<file path="config.mk">
export PLATFORM = ihp-sg13g2
export DESIGN_NAME = filtr_sampler
export DESIGN_NICKNAME = d
export VERILOG_FILES = /design/src/rtl/filtr_sampler_pkg.sv /design/src/rtl/filtr_rate_gen.sv /design/src/rtl/filtr_sampler.sv
export SDC_FILE = /design/constraint.sdc
export NUM_CORES = 1
export LEC_CHECK = 0
export ABC_AREA = 1
export BUFFER_PORTS_ARGS = -buffer_cell sg13g2_buf_1
export CORE_MARGIN = 17
export CORE_UTILIZATION = 35
export DETAILED_ROUTE_END_ITERATION = 10
export PLACE_DENSITY_LB_ADDON = 0.3
export SLEW_MARGIN = 20
export SYNTH_ARGS = -nofsm -noshare
export SYNTH_HDL_FRONTEND = slang
export SYNTH_SLANG_ARGS = --single-unit
</file>
<file path="constraint.sdc">
create_clock -name clk -period 2.8 [get_ports clk]
set_input_delay 0.42 -clock clk [delete_from_list [all_inputs] [get_ports clk]]
set_output_delay 0.42 -clock clk [all_outputs]
set_load 0.005 [all_outputs]
</file>
<file path="src/rtl/filtr_sampler_pkg.sv">
// Shared FSM encoding and default sizes for the sample-rate sequencer and the filter top.
package filtr_sampler_pkg;

  localparam int DEF_DATA_SIZE = 24;
  localparam int DEF_DIV       = 2083;
  localparam int DEF_TIMEOUT   = 1024;

  typedef enum logic [1:0] {
    ST_IDLE = 2'd0,
    ST_TRIG = 2'd1,
    ST_BUSY = 2'd2
  } state_t;

  // Width of a counter that spans 0..n-1, never narrower than one bit.
  function automatic int cnt_width(input int n);
    return (n > 2) ? $clog2(n) : 1;
  endfunction

endpackage

</file>
<file path="src/rtl/filtr_rate_gen.sv">
// Free-running 0..DIV-1 counter that emits a one-cycle tick on its last count.
module filtr_rate_gen
  import filtr_sampler_pkg::*;
#(
  parameter int DIV = DEF_DIV
) (
  input  logic clk,
  input  logic reset,
  output logic o_tick
);

  localparam int CW = cnt_width(DIV);

  logic [CW-1:0] r_count;

  assign o_tick = (r_count == CW'(DIV - 1));

  // NOTE: sequential state uses non-blocking assignments so every register samples pre-edge values.
  always_ff @(posedge clk or posedge reset) begin
    if (reset) begin
      r_count <= '0;
    end else if (o_tick) begin
      r_count <= '0;
    end else begin
      r_count <= r_count + 1'b1;
    end
  end

endmodule

</file>
<file path="src/rtl/filtr_sampler.sv">
// Paces the filter core: holds the newest ADC word, strikes sample on each rate tick, returns the result.
// Optional BUSY watchdog is built only when FILTR_SAMPLER_TIMEOUT_EN is defined.
module filtr_sampler
  import filtr_sampler_pkg::*;
#(
  parameter int DATA_SIZE = DEF_DATA_SIZE,
  parameter int DIV       = DEF_DIV,
  parameter int TIMEOUT   = DEF_TIMEOUT
) (
  input  logic                 clk,
  input  logic                 reset,
  input  logic [DATA_SIZE-1:0] adc_data,
  input  logic                 adc_valid,
  output logic                 sample,
  output logic [DATA_SIZE-1:0] filt_data,
  input  logic                 filter_done,
  input  logic [DATA_SIZE-1:0] filt_result,
  output logic [DATA_SIZE-1:0] out_data,
  output logic                 out_valid,
  input  logic                 out_ready,
  input  logic                 clr_flags,
  output logic                 overrun,
  output logic                 timeout
);

  state_t               r_state;
  logic [DATA_SIZE-1:0] r_hold;
  logic [DATA_SIZE-1:0] r_filt;
  logic [DATA_SIZE-1:0] r_out_data;
  logic                 r_sample;
  logic                 r_out_valid;
  logic                 r_overrun;
  logic                 w_tick;
  logic [DATA_SIZE-1:0] w_word;
  logic                 w_busy_expired;

  filtr_rate_gen #(.DIV(DIV)) u_rate_gen (
    .clk    (clk),
    .reset  (reset),
    .o_tick (w_tick)
  );

  // A word arriving on the tick cycle itself is the one that gets filtered.
  assign w_word = adc_valid ? adc_data : r_hold;

`ifdef FILTR_SAMPLER_TIMEOUT_EN
  localparam int TW = cnt_width(TIMEOUT);

  logic [TW-1:0] r_busy_cnt;
  logic          r_timeout;

  assign w_busy_expired = (r_state == ST_BUSY) && !filter_done &&
                          (r_busy_cnt == TW'(TIMEOUT - 1));

  always_ff @(posedge clk or posedge reset) begin
    if (reset) begin
      r_busy_cnt <= '0;
      r_timeout  <= 1'b0;
    end else begin
      r_busy_cnt <= (r_state == ST_BUSY) ? r_busy_cnt + 1'b1 : '0;
      if (clr_flags)      r_timeout <= 1'b0;
      if (w_busy_expired) r_timeout <= 1'b1;
    end
  end

  assign timeout = r_timeout;
`else
  logic w_unused_timeout;

  assign w_busy_expired   = 1'b0;
  assign w_unused_timeout = (TIMEOUT < 1) | w_busy_expired;
  assign timeout          = 1'b0;
`endif

  always_ff @(posedge clk or posedge reset) begin
    if (reset) begin
      r_state     <= ST_IDLE;
      r_hold      <= '0;
      r_filt      <= '0;
      r_out_data  <= '0;
      r_sample    <= 1'b0;
      r_out_valid <= 1'b0;
      r_overrun   <= 1'b0;
    end else begin
      if (adc_valid) r_hold <= adc_data;
      r_sample <= 1'b0;
      if (r_out_valid && out_ready) r_out_valid <= 1'b0;
      // Later assignments win, so flag sets below override this clear.
      if (clr_flags) r_overrun <= 1'b0;

      unique case (r_state)
        ST_IDLE: begin
          if (w_tick) begin
            r_filt   <= w_word;
            r_sample <= 1'b1;
            r_state  <= ST_TRIG;
          end
        end
        ST_TRIG: r_state <= ST_BUSY;
        ST_BUSY: begin
          if (filter_done) begin
            r_out_data  <= filt_result;
            r_out_valid <= 1'b1;
            if (r_out_valid && !out_ready) r_overrun <= 1'b1;
            r_state <= ST_IDLE;
          end else if (w_busy_expired) begin
            r_state <= ST_IDLE;
          end
        end
        default: r_state <= ST_IDLE;
      endcase

      if (w_tick && (r_state != ST_IDLE)) r_overrun <= 1'b1;
    end
  end

  assign sample    = r_sample;
  assign filt_data = r_filt;
  assign out_data  = r_out_data;
  assign out_valid = r_out_valid;
  assign overrun   = r_overrun;

endmodule

</file>
; Yosys cells after proc, flatten, opt, wreduce, memory -nomap -nowiden
; Index checks and enable logic that the tools add are counted.
[op_classes]
eq_ne = 5
n_reduce_logical = 9
n_addsub = 1
n_mux = 15
[op_table]
columns = op, n
row1 = $mux 24, 1
row2 = $add 12x1->12 const B, 1
row3 = $eq 12x12->1 const B, 1
row4 = $mux 12, 1
row5 = $mux 1, 10
row6 = $pmux 2 s3, 1
row7 = $reduce_and 2->1, 3
row8 = $mux 2, 2
row9 = $ne 2x2->1 const B, 2
row10 = $logic_and 1x1->1, 3
row11 = $eq 2x1->1 const B, 1
row12 = $eq 2x2->1 const B, 1
row13 = $logic_not 2->1, 1
row14 = $reduce_bool 2->1, 1
row15 = $logic_not 1->1, 1
[totals]
in_bits = 54
ff_bits = 89
wordCells = 38
out_inout_bits = 52

; Logic depth before layout (Yosys ltp)
; Gate-level depths: netlist of the first run.
[logic_depth]
depth_word = 6
mapped_depth = 8
ltp_nobuf = 7

; Modules after synthesis
; From an unflattened synthesis of the first run, not the netlist that was laid out.
[unflattened]
cells_unflattened = 385
area_unflattened_um2 = 6787.7
[modules_own_cells]
columns = mod, cells_per_inst, instances, seq_area_each_um2, area_per_inst_um2
row1 = filtr_sampler, 329, 1, 3772.1, 5800.6
row2 = filtr_rate_gen, 56, 1, 587.9, 987.0

; Worst setup path after synthesis of the first run
; OpenSTA, ideal clock, no wires.
[synth_path]
kind = input port to flip-flop
start = in filter_done
end = reg r_out_data[10], in the netlist out_data[10]
path_stages = 5
t_required_ps = 2678
slack_ps = 1552
arrival_ps = 1127
n_path_buf = 2
setup_ps = 122
cell_sequence = inv_1 nor3_1 buf_1 buf_1 mux2_1
[synth_between]
elab_chain_cells = 1
[synth_lines]
columns = element, line
row1 = start: declaration, filtr_sampler.sv:16  ; input logic filter_done,
row2 = $reduce_and 2->1 (no line), -
row3 = end signal: assignment, filtr_sampler.sv:102  ; r_out_data <= filt_result;
row4 = end: declaration, filtr_sampler.sv:29  ; logic [DATA_SIZE-1:0] r_out_data;
; No other way between the ends.
; A chain may end at the register's enable or synchronous reset.

; Final worst setup path of the first run
[layout_path]
start = reg u_rate_gen.r_count[4]
end = reg r_filt[5], in the netlist filt_data[5]
[layout_between]
elab_chain_cells = 2
[layout_lines]
columns = element, line
row1 = start: declaration, filtr_rate_gen.sv:14  ; logic [CW-1:0] r_count;
row2 = start signal: assignment, filtr_rate_gen.sv:25  ; r_count <= r_count + 1'b1;
row3 = $eq 12x12->1, filtr_rate_gen.sv:16  ; assign o_tick = (r_count == CW'(DIV - 1));
row4 = $reduce_and 2->1 (no line), -
row5 = end signal: assignment, filtr_sampler.sv:94  ; r_filt <= w_word;
row6 = end: declaration, filtr_sampler.sv:28  ; logic [DATA_SIZE-1:0] r_filt;
; No other way between the ends.

==> results.tsv, run 1 <==
metric	value	unit
register_area	4360	µm²
multi_input_area	1730	µm²
post-cts-setup-buffers	0	
cts.sinks	89	
drt_iter0_drc	69	
p_sw_frac	0.156	
place_hpwl	8.16	mm
status	finished with violations	
grt_max_degree	17	
ant_nets	0	
seqPwrFrac	0.662	
leakage	0.647	µW
max-vdd-ir-drop	2.26	mV
finalCritPeriodShare	0.646	
cts_resized	0	
drv_cap	0	
wl_per_cell	28.1	µm
grt_pass1_vias	2372	
hold_buffers	0	
grt_usage	0.0520	
max_freq	0.553	GHz
p_int	2490	µW
ios	106	
fin_ws	0.991	ns
required	3.01	ns
fin_setup_tns	0	ns
ys_ff_latch	89	
numCtsBuffers	17	
pwr-share-comb	0.082	
layout-drive-gt1-share	0.0565	
finalWirelength	10.5	mm
p_clk_frac	0.256	
n_fill_cell	977	
gp_congestion	0.493	
syn-num-nets	284	
grt_pass1_wl	16.3	mm
holdCritPathClass	in -> reg	
dr.pass1.iters	4	
yosysWarnings	1	
dp_worst_setup_slack	1.02	ns
final_common_cell	buf_1	
fp.dieH	168	µm
antenna_found_initial	0	
synth.distinct_cells	24	
setup_viol	0	
start_kind	flop	
fin_skew	0.00352	ns
worstPathArrival	2.02	ns
n_antenna_cell	0	
period_needed	1.81	ns
yosysSeqAreaShare	0.693	
rows	34	
core	17100	µm²
clock_path_buffers	2	
die_area	28300	µm²
rsz0062_at_grt	no	
start_util	0.367	
path_clk_slew	0.04	ns
vias	2131	
area_growth_syn_to_layout	19.8	%
syn_area_per_cell	27.4	µm²
p_sw	462	µW
htreeDepth	4	
crit_path_max_fanout	8	
vias_per_cell	5.73	
root_buffer	buf_4	
syn_area	6290	µm²
portBuffers	104	
remaining_drc_errors	0	
grt.overflow.total	0	
endpoint_kind	flop	
chipWidth	168	µm
fin_nets	421	
hold_violations	0	
maxSlewHeadroom	0.836	
final_max_slew_viol_count	0	
tritoncts	done	
clock_latency	0.33	ns
syn_inst	230	
fanout_violations	1	
p_per_area	392	nW/µm²
mostFrequentLayoutCells	buf_1 (128), dfrbpq_1 (89), mux2_1 (72)	
r2r_slack	0.99	ns
path_class	reg -> reg	
taps	0	
violations	fanout limit	
worstMarginPinSlew	0.410	ns
-- cell type report --
cell class	instances	area share
Clock buffer	17	0.0520
Clock inverter	7	0.00505
Inverter	15	0.0108
Multi-Input combinational cell	115	0.230
Sequential cell	89	0.578
Tie cell	1	0.000963
Timing Repair Buffer	128	0.123
-- per-layer routing --
layer,global-route usage,routed length [µm],up-vias,part of all wire
Metal3,0.0897,5120,22,0.49
Metal5,0,0,-,0
Metal2,0.122,5230,975,0.50
Metal1,-,-,1134,-
Metal4,0,120,0,0.011
-- flip-flops by register name, summed over array words and instances, names as in the netlist --
register            count
filt_data              24
out_data               24
out_valid               1
overrun                 1
r_hold                 24
r_state                 2
sample                  1
u_rate_gen.r_count     12
-- logic make-up after synthesis --
kind of cell,after synthesis,share of synthesized area
buf+inv,25,0.0309
mux,72,0.208
flops,89,0.693
other cells,1,0.00115
xor+xnor,5,0.0115
compound gates,6,0.00893
simple gates,32,0.0470
-- Yosys cell counts --
cell type	n	area share
xnor2_1	4	0.0092
mux2_1	72	0.21
o21ai_1	2	0.0029
nor3_1	4	0.0058
or2_1	1	0.0014
nand4_1	3	0.0052
nand2_1	7	0.0081
nor2_1	5	0.0058
buf_8	2	0.0075
a22oi_1	1	0.0017
xor2_1	1	0.0023
dfrbpq_1	89	0.69
nor2b_1	5	0.0072
inv_1	15	0.013
nand2b_1	1	0.0014
buf_1	7	0.0081
nand3_1	1	0.0014
buf_4	1	0.0023
nor4_1	1	0.0017
nor2b_2	1	0.0020
nor3_2	2	0.0052
a21oi_1	3	0.0043
tielo	1	0.0012
nand2_2	1	0.0017
-- worst paths after layout --
kind / from / to / cells past startpoint
setup / recovery: u_rate_gen.r_count[4]$_DFF_PP0_ / filt_data[5]$_DFFE_PP0P_ / 8
hold reg to reg: u_rate_gen.r_count[3]$_DFF_PP0_ / u_rate_gen.r_count[3]$_DFF_PP0_ / 2
hold / removal: filt_result[2] / out_data[2]$_DFFE_PP0P_ / 2
setup reg to reg: u_rate_gen.r_count[4]$_DFF_PP0_ / filt_data[5]$_DFFE_PP0P_ / 8
max in group asynchronous: reset / r_hold[7]$_DFF_PP0_ / 5
min in group asynchronous: reset / filt_data[18]$_DFFE_PP0P_ / 2
-- stage by stage --
step / cells / util / instance area [µm²] / hold slack, ns / total power [µW]
finish: 372 / 0.440 / 7540 / 0.277 / 2960
global route: 372 / 0.440 / 7540 / 0.244 / 3070
CTS: 372 / 0.440 / 7540 / 0.260 / 2990
detailed placement: 348 / 0.415 / 7110 / 0.279 / 2220
global placement: 348 / 0.415 / 7110 / 0.274 / 2220
floorplan: 230 / - / 6290 / 0.260 / 2100
-- critical path, stage by stage, from the launching register on --
cell and delay (ns):
dfrbpq_1 0.19, inv_1 0.06, nand4_1 0.12, nor4_1 0.14, nand2_1 0.17, nor2b_1 0.37
buf_1 0.21, buf_1 0.22, mux2_1 0.21
-- power groups by stage --
| stage | Clock, µW | Combinational, µW | Sequential [µW] |
|---|---|---|---|
| final | 757 | 242 | 1960 |
| after global routing | 835 | 269 | 1970 |
| after CTS | 780 | 250 | 1960 |
| after detailed placement | 0 | 246 | 1980 |
| after global placement | 0 | 248 | 1970 |
| after floorplan | 0 | 119 | 1980 |
No activity file was read; power rests on OpenSTA's default activity.
==> run 2: changes to the inputs <==
- clock period: 2.8 -> 1.75 ns (I/O delays scaled with it)
==> results.tsv, run 2 (same netlist as run 1, synthesis figures left out) <==
metric	value	unit	change
status	finished with violations		
violations	fanout limit		
dr.pass1.iters	4		unchanged
p_sw	742	µW	+61%
path_class	reg -> reg		
die_area	28300	µm²	unchanged
area_growth_syn_to_layout	20.4	%	
final_max_slew_viol_count	0		unchanged
clock_path_buffers	2		unchanged
r2r_start	u_rate_gen.r_count[4]$_DFF_PP0_		
fp.dieH	168	µm	unchanged
grt_pass1_wl	16.6	mm	+1.8%
cts_resized	0		unchanged
startpoint	u_rate_gen.r_count[4]$_DFF_PP0_		
taps	0		unchanged
period_needed	1.48	ns	-0.331 ns
post-cts-setup-buffers	0		unchanged
root_buffer	buf_4		
rows	34		unchanged
antenna_found_initial	0		unchanged
gp_congestion	0.500		+1.5%
required	1.97	ns	-1.04 ns
cts.sinks	89		unchanged
grt_pass1_vias	2427		+2.3%
core	17100	µm²	unchanged
mostFrequentLayoutCells	buf_1 (130), dfrbpq_1 (89), mux2_1 (72)		
pwr-share-comb	0.083		about the same
fin_skew	0.00902	ns	+0.00550 ns
endpoint_kind	flop		
setup_viol	0		unchanged
critPathCapture	filt_data[6]$_DFFE_PP0P_		
worstSetupPathDepth	7		-1
p_sw_frac	0.157		+0.000398
crit_chain	inv_1 > nand4_1 > nor4_1 > nand2_1 > nor2b_1 > buf_2 > mux2_1		
r2r_slack	0.27	ns	-0.72 ns
wl_per_cell	28.3	µm	+0.50%
crit_slowest_cell	nor2b_1		
ios	106		unchanged
seqPwrFrac	0.662		about the same
drt_iter0_drc	85		+23%
path_clk_slew	0.03	ns	about the same
p_per_area	625	nW/µm²	+59%
portBuffers	104		unchanged
vias	2093		-1.8%
worst-path-buf-inv	2		-1
hold_violations	0		unchanged
drv_cap	0		unchanged
htreeDepth	4		unchanged
finalCritPeriodShare	0.845		+0.199
n_antenna_cell	0		unchanged
place_area	7140	µm²	+0.48%
remaining_drc_errors	0		unchanged
finalWirelength	10.6	mm	+1.6%
fanout_violations	1		unchanged
leakage	0.645	µW	-0.26%
p_int	3990	µW	+60%
fin_setup_tns	0	ns	unchanged
clock_latency	0.34	ns	about the same
start_util	0.367		unchanged
r2r_end	filt_data[6]$_DFFE_PP0P_		
hold_buffers	0		unchanged
worstMarginPinSlew	0.333	ns	-0.0775 ns
final_area	7570	µm²	+0.46%
numCtsBuffers	17		unchanged
place_hpwl	8.32	mm	+1.9%
grt_usage	0.0531		+0.00116
crit_family	simple AND/OR/NAND/NOR gates		
holdCritPathClass	in -> reg		
chipWidth	168	µm	unchanged
final_common_cell	buf_1		
cpPeakStageDelay	0.31	ns	-0.06 ns
grt_max_degree	17		unchanged
worstPathArrival	1.69	ns	-0.33 ns
ant_nets	0		unchanged
p_clk_frac	0.255		about the same
n_fill_cell	987		+1.0%
fin_nets	425		+0.95%
vias_per_cell	5.57		-2.8%
start_kind	flop		
max-vdd-ir-drop	7.98	mV	+250%
max_freq	0.677	GHz	+22%
rsz0062_at_grt	no		
layout-drive-gt1-share	0.0638		+0.00738
tritoncts	done		
grt.overflow.total	0		unchanged
crit_path_max_fanout	8		unchanged
worst-r2r-cell-count	7		-1
maxSlewHeadroom	0.867		+0.0309
## run 2: cell count changes in the layout (fill, tap and decap cells not counted), sizes merged
cell,previous run,this run
buf,145,149
## run 2: cell type report
class	instances	area, µm²	share of cell area
Timing Repair Buffer	132	962	0.127
Clock inverter	7	38.1	0.00503
Multi-Input combinational cell	115	1730	0.229
Inverter	15	83.5	0.0110
Sequential cell	89	4360	0.576
Tie cell	1	7.26	0.000958
Clock buffer	17	392	0.0517
## run 2: per-stage QoR
step           total power, µW  setup slack [ns]   util  std cells  hold WS [ns]
2_1_floorplan             3350             0.503      -        230         0.260
3_3_place_gp              3550             0.276  0.417        352         0.276
3_5_place_dp              3570             0.219  0.417        352         0.276
4_1_cts                   4790             0.211  0.442        376        0.0944
5_1_grt                   4910            0.0767  0.442        376        0.0751
6_report                  4730             0.272  0.442        376         0.113
## run 2: how the worst min path moves through the flow
| stage | startpoint | to | slack (ns) | cells after the start |
|---|---|---|---|---|
| 2_1_floorplan | u_rate_gen.r_count[7]$_DFF_PP0_ | u_rate_gen.r_count[7]$_DFF_PP0_ | 0.26 | 1 |
| 3_3_place_gp | u_rate_gen.r_count[7]$_DFF_PP0_ | u_rate_gen.r_count[7]$_DFF_PP0_ | 0.28 | 1 |
| 3_5_place_dp | u_rate_gen.r_count[3]$_DFF_PP0_ | u_rate_gen.r_count[3]$_DFF_PP0_ | 0.28 | 2 |
| 4_1_cts | filt_result[3] | out_data[3]$_DFFE_PP0P_ | 0.09 | 2 |
| 5_1_grt | filt_result[23] | out_data[23]$_DFFE_PP0P_ | 0.08 | 2 |
| 6_report | filt_result[1] | out_data[1]$_DFFE_PP0P_ | 0.11 | 2 |
## run 2: routing by layer
layer,global-route usage,vias to the layer above,routed length [µm]
Metal1,-,1145,-
Metal2,0.118,944,5070
Metal3,0.0962,4,5510
Metal4,0,0,54
Metal5,0,-,0
## run 2: power by group through the flow
| stage | sequential (µW) | clock, µW | combinational (µW) |
|---|---|---|---|
| after CTS | 3140 | 1240 | 407 |
| after global placement | 3160 | 0 | 399 |
| after global routing | 3150 | 1320 | 440 |
| after detailed placement | 3170 | 0 | 397 |
| final | 3140 | 1210 | 392 |
| after floorplan | 3160 | 0 | 190 |
## run 2: worst reg2reg max path: stages (launching register included)
cell	delay, ns
dfrbpq_1	0.19
inv_1	0.06
nand4_1	0.11
nor4_1	0.13
nand2_1	0.15
nor2b_1	0.31
buf_2	0.24
mux2_1	0.18
